This run uses the IHP SG13G2 PDK with a modified .lib file. The gates' delay, capacitance and power values were changed, so the results differ from those of the original IHP SG13G2. The other PDK files (.lef, .gds, wire RC) are unchanged.

[config.mk]
export PLATFORM = ihp-sg13g2
export DESIGN_NAME = adder_share_arb
export DESIGN_NICKNAME = d
export VERILOG_FILES = /design/src/rtl/adder_share_arb.sv
export SDC_FILE = /design/constraint.sdc
export NUM_CORES = 1
export LEC_CHECK = 0
export CORE_MARGIN = 22
export CORE_UTILIZATION = 50
export DETAILED_ROUTE_END_ITERATION = 6
export DONT_BUFFER_PORTS = 1
export HOLD_SLACK_MARGIN = 0.03
export LIB_FILES = /design/modified/sg13g2_stdcell_typ_1p20V_25C.lib
export PLACE_DENSITY = 0.66
export SYNTH_ARGS = -nofsm -noshare
export SYNTH_HDL_FRONTEND = slang
export SYNTH_SLANG_ARGS = --single-unit
[constraint.sdc]
create_clock -name clk -period 2.26 [get_ports clk]
set_clock_uncertainty 0.05 [all_clocks]
set_input_delay 0.226 -clock clk [delete_from_list [all_inputs] [get_ports clk]]
set_output_delay 0.226 -clock clk [all_outputs]
set_load 0.01 [all_outputs]
[src/rtl/adder_share_arb.sv]
// Round-robin arbiter sharing one asynchronous 4-phase bundled-data adder among NREQ clocked requesters.
// Optional watchdog: define ADDER_ARB_TIMEOUT_EN to build the TIMEOUT counter behind err_o.
module adder_share_arb #(
  parameter int WIDTH   = 13,
  parameter int NREQ    = 4,
  parameter int SYNC    = 2,
  parameter int TIMEOUT = 256
) (
  input  logic                  clk,
  input  logic                  reset,
  input  logic [NREQ-1:0]       req,
  input  logic [NREQ*WIDTH-1:0] op_a,
  input  logic [NREQ*WIDTH-1:0] op_b,
  output logic [NREQ-1:0]       ack,
  output logic [WIDTH-1:0]      sum_o,
  output logic                  add_req,
  output logic [WIDTH-1:0]      add_a,
  output logic [WIDTH-1:0]      add_b,
  input  logic                  add_ack,
  input  logic                  sum_req,
  input  logic [WIDTH-1:0]      sum_data,
  output logic                  sum_ack,
  output logic                  err_o,
  output logic [2:0]            dbgState
);
  // Every port is 4-phase: a request level rises, its acknowledge rises, the request falls,
  // then the acknowledge falls; data is bundled with (and stable under) the request level.
  localparam int GW = (NREQ > 1) ? $clog2(NREQ) : 1;

  typedef enum logic [2:0] {IDLE, SEND, WAIT_SUM, DRAIN, RESP} state_t;
  state_t state, stateNext;

  logic [SYNC-1:0]  addAckSync, sumReqSync;
  logic             addAckS, sumReqS;
  logic [GW-1:0]    grant, lastGrant, winner, idx;
  logic             found;
  logic [WIDTH-1:0] winA, winB;

  always_ff @(posedge clk or negedge reset) begin
    if (!reset) begin
      addAckSync <= '0;
      sumReqSync <= '0;
    end else begin
      addAckSync <= {addAckSync[SYNC-2:0], add_ack};
      sumReqSync <= {sumReqSync[SYNC-2:0], sum_req};
    end
  end

  assign addAckS  = addAckSync[SYNC-1];
  assign sumReqS  = sumReqSync[SYNC-1];
  assign dbgState = state;

  // Search starts one past the last completed grant, so a fresh reset favours requester 0.
  always_comb begin
    found  = 1'b0;
    winner = lastGrant;
    idx    = '0;
    for (int k = 1; k <= NREQ; k++) begin
      idx = GW'((int'(lastGrant) + k) % NREQ);
      if (!found && req[idx]) begin
        found  = 1'b1;
        winner = idx;
      end
    end
    winA = '0;
    winB = '0;
    for (int i = 0; i < NREQ; i++) begin
      if (winner == GW'(i)) begin
        winA = op_a[i*WIDTH +: WIDTH];
        winB = op_b[i*WIDTH +: WIDTH];
      end
    end
  end

  always_ff @(posedge clk or negedge reset) begin
    if (!reset) state <= IDLE;
    else        state <= stateNext;
  end

  always_comb begin
    stateNext = state;
    case (state)
      IDLE:     if (found) stateNext = SEND;
      SEND:     if (addAckS) stateNext = WAIT_SUM;
      WAIT_SUM: if (sumReqS) stateNext = DRAIN;
      DRAIN:    if (!sumReqS && !addAckS) stateNext = RESP;
      RESP:     if ((req & ack) == '0) stateNext = IDLE;
      default:  stateNext = IDLE;
    endcase
  end

  // sum_data is only sampled once the synchronized sum_req says it has settled.
  always_ff @(posedge clk or negedge reset) begin
    if (!reset) begin
      grant     <= '0;
      lastGrant <= GW'(NREQ - 1);
      add_a     <= '0;
      add_b     <= '0;
      add_req   <= 1'b0;
      sum_o     <= '0;
      sum_ack   <= 1'b0;
      ack       <= '0;
    end else begin
      case (state)
        IDLE: if (found) begin
          grant   <= winner;
          add_a   <= winA;
          add_b   <= winB;
          add_req <= 1'b1;
        end
        SEND: if (addAckS) add_req <= 1'b0;
        WAIT_SUM: if (sumReqS) begin
          sum_o   <= sum_data;
          sum_ack <= 1'b1;
        end
        DRAIN: if (!sumReqS && !addAckS) begin
          sum_ack   <= 1'b0;
          ack       <= NREQ'(1) << grant;
          lastGrant <= grant;
        end
        RESP: if ((req & ack) == '0) ack <= '0;
        default: ;
      endcase
    end
  end

`ifdef ADDER_ARB_TIMEOUT_EN
  localparam int CW = $clog2(TIMEOUT + 1);
  logic [CW-1:0] wdCnt;
  logic          errR;

  // Counts only while the adder owes us something; the FSM is never forced out of a stall.
  always_ff @(posedge clk or negedge reset) begin
    if (!reset) begin
      wdCnt <= '0;
      errR  <= 1'b0;
    end else begin
      if (state == IDLE) wdCnt <= '0;
      else if (state != RESP && wdCnt != CW'(TIMEOUT)) wdCnt <= wdCnt + 1'b1;
      if (wdCnt == CW'(TIMEOUT)) errR <= 1'b1;
    end
  end

  assign err_o = errR;
`else
  assign err_o = 1'b0;
`endif

endmodule

[ihp-sg13g2_excerpts/config.mk]
# Some lines of ihp-sg13g2/config.mk
# A value set with ?= is a default, which the design's own settings replace.
export DONT_USE_CELLS += \
sg13g2_lgcp_1 \
sg13g2_sighold \
sg13g2_slgcp_1 \
sg13g2_dfrbp_2
export IO_PLACER_V ?= Metal2
export IO_PLACER_H ?= Metal3
export CORE_MARGIN ?= 17.5
export PLACE_DENSITY ?= 0.65
export MIN_ROUTING_LAYER    ?= Metal2
export MAX_ROUTING_LAYER    ?= Metal5
[ihp-sg13g2_excerpts/tech.lef]
# Some lines of ihp-sg13g2/lef/sg13g2_tech.lef
LAYER Metal1
  TYPE ROUTING ;
  DIRECTION HORIZONTAL ;
  PITCH 0.42 ;
  WIDTH 0.16 ;
END Metal1
LAYER Metal2
  TYPE ROUTING ;
  DIRECTION VERTICAL ;
  PITCH 0.48 ;
  WIDTH 0.20 ;
END Metal2
LAYER Metal3
  TYPE ROUTING ;
  DIRECTION HORIZONTAL ;
  PITCH 0.42 ;
  WIDTH 0.20 ;
END Metal3
LAYER Metal4
  TYPE ROUTING ;
  DIRECTION VERTICAL ;
  PITCH 0.48 ;
  WIDTH 0.20 ;
END Metal4
LAYER Metal5
  TYPE ROUTING ;
  DIRECTION HORIZONTAL ;
  PITCH 0.42 ;
  WIDTH 0.20 ;
END Metal5
# Some lines of ihp-sg13g2/lef/sg13g2_stdcell.lef
SITE CoreSite
  CLASS CORE ;
  SIZE 0.48 BY 3.78 ;
END CoreSite
[ihp-sg13g2_excerpts/setRC.tcl]
# Some lines of ihp-sg13g2/setRC.tcl
# kohm/um and pF/um, for estimates until the routed wires are extracted.
set_layer_rc -layer Metal2 -resistance 2.53519E-03 -capacitance 1.69121E-04
set_layer_rc -layer Metal3 -resistance 1.54329E-03 -capacitance 1.82832E-04
set_layer_rc -layer Metal4 -resistance 6.31424E-04 -capacitance 1.66454E-04
set_layer_rc -layer Metal5 -resistance 6.84051E-04 -capacitance 8.57431E-05
set_wire_rc -signal -resistance 2.07259E-03 -capacitance 1.73072E-04
set_wire_rc -clock -resistance 2.48603E-03 -capacitance 1.44812E-04
[ihp-sg13g2_excerpts/modified/cells.lib]
/* modified .lib (not the original values) */
/* Excerpt of the modified library that the flow read. Cells: for some kinds of gate, the type with
   the most instances after synthesis. It also covers part of the worst setup path after layout.
   Delay tables are given for some arcs of that path, cut to the rows and columns near its slews and
   loads. Further tables are examples, with their first few index points only. Everything else is
   left out. */
/* /design/modified/sg13g2_stdcell_typ_1p20V_25C.lib (modified) */
library (sg13g2_stdcell_typ_1p20V_25C) {
  delay_model : table_lookup;
  capacitive_load_unit (1,pf);
  leakage_power_unit : "1pW";
  time_unit : "1ns";
  voltage_unit : "1V";
  nom_voltage : 1.2;
  power_lut_template (POWER_7x7ds1) {
    variable_1 : input_transition_time;
    variable_2 : total_output_net_capacitance;
  }
  lu_table_template (TIMING_DELAY_7x7ds1) {
    variable_1 : input_net_transition;
    variable_2 : total_output_net_capacitance;
  }
  power_lut_template (passive_POWER_7x1ds1) {
    variable_1 : input_transition_time;
  }
  cell (sg13g2_a21oi_2) {
    area : 14.5152;
    cell_leakage_power : 235.814;
    pin (Y) {
      direction : "output";
      function : "!((A1*A2)+B1)";
      timing () {
        related_pin : "A1";
        timing_sense : negative_unate;
        timing_type : combinational;
        cell_rise (TIMING_DELAY_7x7ds1) {
          index_1 ("0.0186, 0.0966, 0.174");
          index_2 ("0.001, 0.0468");
          values ( \
            "0.0465312, 0.194587", \
            "0.0733547, 0.229873", \
            "0.0874612, 0.259443" \
          );
        }
      }
    }
    pin (A1) {
      direction : "input";
      capacitance : 0.00540613;
    }
    pin (A2) {
      direction : "input";
      capacitance : 0.00565466;
    }
    pin (B1) {
      direction : "input";
      capacitance : 0.0052453;
    }
  }
  cell (sg13g2_and4_1) {
    area : 14.5152;
    cell_leakage_power : 118.489;
    pin (X) {
      direction : "output";
      function : "(A*B*C*D)";
      timing () {
        related_pin : "A";
        timing_sense : positive_unate;
        timing_type : combinational;
        cell_rise (TIMING_DELAY_7x7ds1) {
          index_1 ("0.0186, 0.0966, 0.174");
          index_2 ("0.001, 0.0234");
          values ( \
            "0.101267, 0.175018", \
            "0.128035, 0.202398", \
            "0.149898, 0.225077" \
          );
        }
      }
    }
    pin (A) {
      direction : "input";
      capacitance : 0.00187212;
    }
    pin (B) {
      direction : "input";
      capacitance : 0.00197167;
    }
    pin (C) {
      direction : "input";
      capacitance : 0.00196804;
    }
    pin (D) {
      direction : "input";
      capacitance : 0.00197433;
    }
  }
  cell (sg13g2_buf_1) {
    area : 7.2576;
    pin (X) {
      direction : "output";
      function : "A";
      timing () {
        related_pin : "A";
        timing_sense : positive_unate;
        timing_type : combinational;
        cell_rise (TIMING_DELAY_7x7ds1) {
          index_1 ("0.0186, 0.0966, 0.174");
          index_2 ("0.0234, 0.039");
          values ( \
            "0.0853331, 0.117579", \
            "0.110429, 0.142727", \
            "0.126376, 0.158614" \
          );
        }
      }
    }
    pin (A) {
      direction : "input";
      capacitance : 0.00210495;
    }
  }
  cell (sg13g2_buf_2) {
    area : 9.072;
    cell_leakage_power : 179.73;
    pin (X) {
      direction : "output";
      function : "A";
    }
    pin (A) {
      direction : "input";
      capacitance : 0.00243591;
    }
  }
  cell (sg13g2_dfrbpq_1) {
    area : 48.9888;
    cell_leakage_power : 576.883;
    pin (Q) {
      direction : "output";
      function : "IQ";
      timing () {
        related_pin : "CLK";
        timing_sense : non_unate;
        timing_type : rising_edge;
        cell_rise (TIMING_DELAY_7x7ds1) {
          index_1 ("0.0186, 0.0966, 0.174");
          index_2 ("0.001, 0.0234");
          values ( \
            "0.171943, 0.243712", \
            "0.213271, 0.285672", \
            "0.241507, 0.313775" \
          );
        }
      }
    }
    pin (CLK) {
      direction : "input";
      capacitance : 0.00213265;
      internal_power () {
        rise_power (passive_POWER_7x1ds1) {
          index_1 ("0.0186, 0.0966");
          values ( \
            "0.0079537, 0.00767556" \
          );
        }
      }
    }
    pin (D) {
      direction : "input";
      capacitance : 0.00109311;
    }
    pin (RESET_B) {
      direction : "input";
      capacitance : 0.00391673;
    }
    ff (IQ,IQN) {
      clear : "RESET_B'";
      clocked_on : "CLK";
      next_state : "D";
    }
  }
  cell (sg13g2_inv_1) {
    area : 5.4432;
    cell_leakage_power : 49.1425;
    pin (Y) {
      direction : "output";
      function : "!(A)";
      timing () {
        related_pin : "A";
        timing_sense : negative_unate;
        timing_type : combinational;
        cell_rise (TIMING_DELAY_7x7ds1) {
          index_1 ("0.0186, 0.0966, 0.174");
          index_2 ("0.001, 0.0234");
          values ( \
            "0.0143953, 0.0594278", \
            "0.0278834, 0.0891653", \
            "0.0346215, 0.112721" \
          );
        }
      }
    }
    pin (A) {
      direction : "input";
      capacitance : 0.0026954;
    }
  }
  cell (sg13g2_mux2_1) {
    area : 18.144;
    cell_leakage_power : 226.632;
    pin (X) {
      direction : "output";
      function : "(!S*A0)+(S*A1)";
      timing () {
        related_pin : "A1";
        timing_sense : positive_unate;
        timing_type : combinational;
        cell_fall (TIMING_DELAY_7x7ds1) {
          index_1 ("0.0186, 0.0966, 0.174");
          index_2 ("0.001, 0.0234");
          values ( \
            "0.0766249, 0.135697", \
            "0.101653, 0.161505", \
            "0.120632, 0.182163" \
          );
        }
      }
      internal_power () {
        related_pin : "S";
        rise_power (POWER_7x7ds1) {
          index_1 ("0.0186, 0.0966, 0.174");
          index_2 ("0.001, 0.0234, 0.039");
          values ( \
            "0.00789679, 0.00822791, 0.00825184", \
            "0.00781732, 0.00813166, 0.00818246", \
            "0.00779018, 0.00804292, 0.00809651" \
          );
        }
      }
    }
    pin (A0) {
      direction : "input";
      capacitance : 0.00247469;
    }
    pin (A1) {
      direction : "input";
      capacitance : 0.0025673;
    }
    pin (S) {
      direction : "input";
      capacitance : 0.00449478;
    }
  }
  cell (sg13g2_nand3_1) {
    area : 9.072;
    cell_leakage_power : 121.187;
    pin (Y) {
      direction : "output";
      function : "!(A*B*C)";
      internal_power () {
        related_pin : "C";
        rise_power (POWER_7x7ds1) {
          index_1 ("0.0186, 0.0966");
          index_2 ("0.001, 0.0234, 0.039");
          values ( \
            "0.00197911, 0.00198914, 0.00195581", \
            "0.00180045, 0.00189936, 0.00189448" \
          );
        }
      }
    }
    pin (A) {
      direction : "input";
      capacitance : 0.00302376;
    }
    pin (B) {
      direction : "input";
      capacitance : 0.00315996;
    }
    pin (C) {
      direction : "input";
      capacitance : 0.00312813;
    }
  }
  cell (sg13g2_nand3b_1) {
    area : 12.7008;
    pin (Y) {
      direction : "output";
      function : "!(!A_N*B*C)";
      timing () {
        related_pin : "A_N";
        timing_sense : positive_unate;
        timing_type : combinational;
        cell_rise (TIMING_DELAY_7x7ds1) {
          index_1 ("0.0186, 0.0966, 0.174");
          index_2 ("0.001, 0.0234");
          values ( \
            "0.0532607, 0.115915", \
            "0.0856966, 0.148965", \
            "0.106296, 0.169992" \
          );
        }
      }
    }
    pin (A_N) {
      direction : "input";
      capacitance : 0.00233369;
    }
    pin (B) {
      direction : "input";
      capacitance : 0.00312174;
    }
    pin (C) {
      direction : "input";
      capacitance : 0.00313933;
    }
  }
  cell (sg13g2_nor2_1) {
    area : 7.2576;
    cell_leakage_power : 72.9727;
    pin (Y) {
      direction : "output";
      function : "!(A+B)";
      timing () {
        related_pin : "A";
        timing_sense : negative_unate;
        timing_type : combinational;
        cell_rise (TIMING_DELAY_7x7ds1) {
          index_1 ("0.0186, 0.0966, 0.174");
          index_2 ("0.001, 0.0234");
          values ( \
            "0.029783, 0.122771", \
            "0.0465835, 0.144868", \
            "0.0557123, 0.164149" \
          );
        }
      }
    }
    pin (A) {
      direction : "input";
      capacitance : 0.00261498;
    }
    pin (B) {
      direction : "input";
      capacitance : 0.00251039;
    }
  }
  cell (sg13g2_o21ai_1) {
    area : 9.072;
    cell_leakage_power : 87.3816;
    pin (Y) {
      direction : "output";
      function : "!((A1+A2)*B1)";
      timing () {
        related_pin : "A1";
        timing_sense : negative_unate;
        timing_type : combinational;
        cell_rise (TIMING_DELAY_7x7ds1) {
          index_1 ("0.0186, 0.0966, 0.174");
          index_2 ("0.001, 0.0234");
          values ( \
            "0.0648363, 0.216918", \
            "0.0924879, 0.248351", \
            "0.110467, 0.275252" \
          );
        }
      }
    }
    pin (A1) {
      direction : "input";
      capacitance : 0.00252866;
    }
    pin (A2) {
      direction : "input";
      capacitance : 0.00250545;
    }
    pin (B1) {
      direction : "input";
      capacitance : 0.00240722;
    }
  }
  cell (sg13g2_or2_1) {
    area : 9.072;
    cell_leakage_power : 135.576;
    pin (X) {
      direction : "output";
      function : "(A+B)";
      timing () {
        related_pin : "A";
        timing_sense : positive_unate;
        timing_type : combinational;
        cell_rise (TIMING_DELAY_7x7ds1) {
          index_1 ("0.0186, 0.0966");
          index_2 ("0.001, 0.0234");
          values ( \
            "0.0597487, 0.129681", \
            "0.0991422, 0.16963" \
          );
        }
      }
    }
    pin (A) {
      direction : "input";
      capacitance : 0.00187625;
    }
    pin (B) {
      direction : "input";
      capacitance : 0.00174581;
    }
  }
  cell (sg13g2_tielo) {
    area : 7.2576;
    cell_leakage_power : 64.2113;
    pin (L_LO) {
      direction : "output";
      function : "0";
    }
  }
}
(results with the modified .lib)
=== Cells and area after synthesis, for the excerpt's cell types ===
{| class="wikitable"
|+ Instances and area
! cell !! number !! total area (um2)
|-
| dfrbpq_1 || 56 || 2743.4
|-
| nand3_1 || 56 || 508.0
|-
| mux2_1 || 41 || 743.9
|-
| nor2_1 || 35 || 254.0
|-
| o21ai_1 || 25 || 226.8
|-
| inv_1 || 24 || 130.6
|-
| a21oi_2 || 20 || 290.3
|-
| and4_1 || 17 || 246.8
|-
| buf_2 || 14 || 127.0
|-
| buf_1 || 7 || 50.8
|-
| nand3b_1 || 3 || 38.1
|-
| or2_1 || 3 || 27.2
|-
| tielo || 1 || 7.3
|-
| types not in the excerpt (19) || 143 || 1816.0
|-
| all cells || 445 || 7210.2
|}

=== Slew, load and delay along the final worst setup path ===
With extracted wires. A load is pins plus wire; the timer also models wire resistance, so a delay can differ from the table's value at that load.

* Path kind: reg2reg
* Launch clock arrival: 0.1632 ns

{| class="wikitable"
|+ Arcs
! cell !! timing arc !! edges !! input wire delay (ns) !! slew at the input (ns) !! output load (pF) !! cell delay (ns)
|-
| dfrbpq_1 || CLK -> Q || rise -> rise || 0.0000 || 0.0389 || 0.0092 || 0.2091
|-
| buf_1 || A -> X || rise -> rise || 0.0000 || 0.0518 || 0.0310 || 0.1114
|-
| buf_1 || A -> X || rise -> rise || 0.0005 || 0.0976 || 0.0312 || 0.1266
|-
| nand3b_1 || A_N -> Y || rise -> rise || 0.0005 || 0.0985 || 0.0051 || 0.0977
|-
| nand3_1 || C -> Y || rise -> fall || 0.0000 || 0.0492 || 0.0276 || 0.2227
|-
| buf_1 || A -> X || fall -> fall || 0.0002 || 0.2346 || 0.0334 || 0.1462
|-
| buf_1 || A -> X || fall -> fall || 0.0008 || 0.0820 || 0.0332 || 0.1165
|-
| a21o_1 || A1 -> X || fall -> fall || 0.0003 || 0.0804 || 0.0047 || 0.1377
|-
| mux2_1 || A1 -> X || fall -> fall || 0.0000 || 0.0349 || 0.0070 || 0.0976
|-
| a21oi_2 || A1 -> Y || fall -> rise || 0.0001 || 0.0356 || 0.0045 || 0.0637
|}

* Arrival: 1.4949 ns
* Data required time: 2.2396 ns
* Path slack: 0.7447 ns

(results with the modified .lib)
==> flow_summary_export.csv <==
group,metric,value,unit
worst_setup_path,cp_max_fo,8,
cts,clock_sinks,56,
timing,slew_viol_final,0,
timing,setup_viol,0,
die,taps,0,
yosys,synth.cell_area,7210,um2
cts,cts_buffers,9,
timing,rsz0062_at_grt,"false",
layout,syn2layout_area_growth,-3.80,%
layout,diodes,0,
drt,wl_metal4,420,um
run_status,outcome,"finished, final reports clean",
die,die_w,164,um
die,initial_core_util,51.3,%
worst_setup_path,r2r_slack,0.74,ns
job,maxCapViolCount,0,
yosys,synthTopCellsByCount,"56 x dfrbpq_1, 56 x nand3_1, 41 x mux2_1",
cts,ctsResizeCount,0,
timing,fanout_violations,0,
hold_path,hold_class,"input pin to asynchronous set/reset pin",
timing,max_freq,660,MHz
cts,clk_path_buf_depth,2,
die,die_height,164,um
worst_setup_path,slowest_delay,0.22,ns
die,num_rows,31,
worst_setup_path,cp_slowest_cell,"nand3_1",
worst_setup_path,cp.required,2.24,ns
layout,design_area,6940,um2
worst_setup_path,crit_chain,"buf_1, buf_1, nand3b_1, nand3_1, buf_1, buf_1, a21o_1, mux2_1, a21oi_2",
worst_setup_path,path_class,"flip-flop to flip-flop",
drt,drtAntennaViolNets,0,
yosys,synthCells,445,
layout,nets,582,
timing,worstMarginPinSlew,0.496,ns
grt,grt_pass1_vias,3208,
grt,grt-ovfl-total,0,
placed_design,gp_congestion,0.614,
cts,worstSkewPairLatency,0.16,ns
yosys,syn_avg_cell_area,16.2,um2
drt,metal3_length,7.85,mm
worst_setup_path,end_kind,"flip-flop",
die,die_area,26900,um2
drt,first_pass_iters,4,
drt,metal2Wirelength,8.72,mm
timing,finalSetupTns,0,ns
die,io-pin-count,174,
grt,grt_max_degree,57,
grt,antenna_found_initial,0,
drt,drc,0,
worst_setup_path,cpMostUsedCell,"buf_1",
yosys,synth_seq_cells,56,
drt,wl,17.0,mm
drt,wl_per_cell,37.3,um
drt,first_iter_violations,172,
pwr,vdd_drop_max,6.38,mV
yosys,ys.flop_type,"dfrbpq_1",
yosys,synth.net_count,570,
cts,clkTransAtPathRegs,0.04,ns
yosys,synth_top_area_share,38.0,%
grt,track_usage,8.28,%
yosys,synth_area_leader_cell,"dfrbpq_1",
layout,drive_gt1_share,7.69,%
yosys,yosys_warnings,1,
cts,cts_root_buffer,"buf_4",
yosys,synthDistinctLibCells,32,
timing,relSlewSlack,80.2,%
pwr,p_leak,527,nW
worst_setup_path,cp.arrival,1.49,ns
cts,htreeDepth,3,
worst_setup_path,critical-path-top-delay-family,"buffers and inverters",
placed_design,port_buffers,0,
drt,viasPerCell,7.11,
yosys,synth_area_leaders,"dfrbpq_1 38%, mux2_1 10%, nand3_1 7.0%",
worst_setup_path,crit_buf_inv,4,
yosys,ys_seq_area_share,38.0,%
pwr,p_per_area,489,nW/um2
timing,fin_crit,1.52,ns
placed_design,dp_hpwl,14.0,mm
timing,period_share,67.0,%
timing,hold_viol,0,
grt,grt_pass1_wl,24.2,mm
cts,tritoncts,"built",
die,coreArea,14100,um2
drt,vias,3237,
placed_design,placed_area,6770,um2
worst_setup_path,startpoint_type,"flip-flop",
-- flip-flops by register name (all words and copies together) (netlist names) --
name and flops:
ack 4, addAckSync 2, add_a 13, add_b 13, add_req 1, dbgState 3
grant 2, lastGrant 2, sumReqSync 2, sum_ack 1, sum_o 13
-- layer usage --
metal	part of all wire [%]	vias to the layer above	track usage, %
Metal2	51	1496	20.9
Metal4	2.5	0	0
Metal5	0	-	0
Metal1	-	1642	-
Metal3	46	99	13.2
-- placed cells by master, fill, tap and decap left out, drive strengths merged --
cell          n
nor4          5
and2          3
dlygate4sd3   2
dfrbpq       56
nor2b         4
nand3        56
nand2        29
nor3          5
nor2         35
or2           3
a21o         20
buf          56
inv          24
or3           1
nand2b        7
a22oi         5
a21oi        36
o21ai        25
nand4         9
mux2         41
and3          2
a221oi       10
tielo         1
and4         17
nand3b        3
-- what timing repair did --
action,in CTS,in global routing
setup buffers,0,0
hold endpoints to repair,0,2
hold buffers,0,2
-- report_power, final --
| part | switching, mW | internal, mW |
|---|---|---|
| logic | 0.757 | 0.579 |
| clock network | 0.194 | 0.143 |
| registers | 0.308 | 1.41 |
| total | 1.26 | 2.13 |
-- stage by stage --
step	hold WS, ns	setup WS, ns	instances	total power, mW	util [%]
floorplan	0.151	1.19	445	2.95	-
global placement	0.155	0.838	444	3.02	48.2
global route	0.110	0.607	455	3.65	49.3
detailed placement	0.160	0.756	444	3.08	48.2
CTS	0.0378	0.747	453	3.43	49.1
finish	0.122	0.745	455	3.39	49.3
-- logic make-up after synthesis --
group	synth area share (%)
mux	10.3
buf+inv	12.6
simple gates	23.4
other cells	0.101
flops	38.0
compound gates	15.5
-- final timing paths --
path,start,end,depth (start not counted)
min in group clk,sum_data[5],sum_o[5],1
worst min register to register,sumReqSync[0],sumReqSync[1],0
worst min-delay path,reset,add_b[12],0
worst max register to register,lastGrant[1],add_b[0],9
max in group asynchronous,reset,sum_o[4],0
worst max-delay path,lastGrant[1],add_b[0],9
-- layout make-up --
type / instances / area (um2)
Tie cell: 1 / 7.26
Sequential cell: 56 / 2740
Inverter: 24 / 131
Timing Repair Buffer: 49 / 376
Fill cell: 812 / 7130
Clock buffer: 9 / 131
Multi-Input combinational cell: 316 / 3550
-- worst register-to-register path: cells and delay by family, from the launching register on --
kind / cells / stage delay (ns)
and+or+nand+nor: 2 / 0.32
buffers and inverters: 4 / 0.51
AOI/OAI and AO/OA: 2 / 0.20
DFF: 1 / 0.21
muxes: 1 / 0.10
Note: power is estimated with default switching activity, not from simulation.
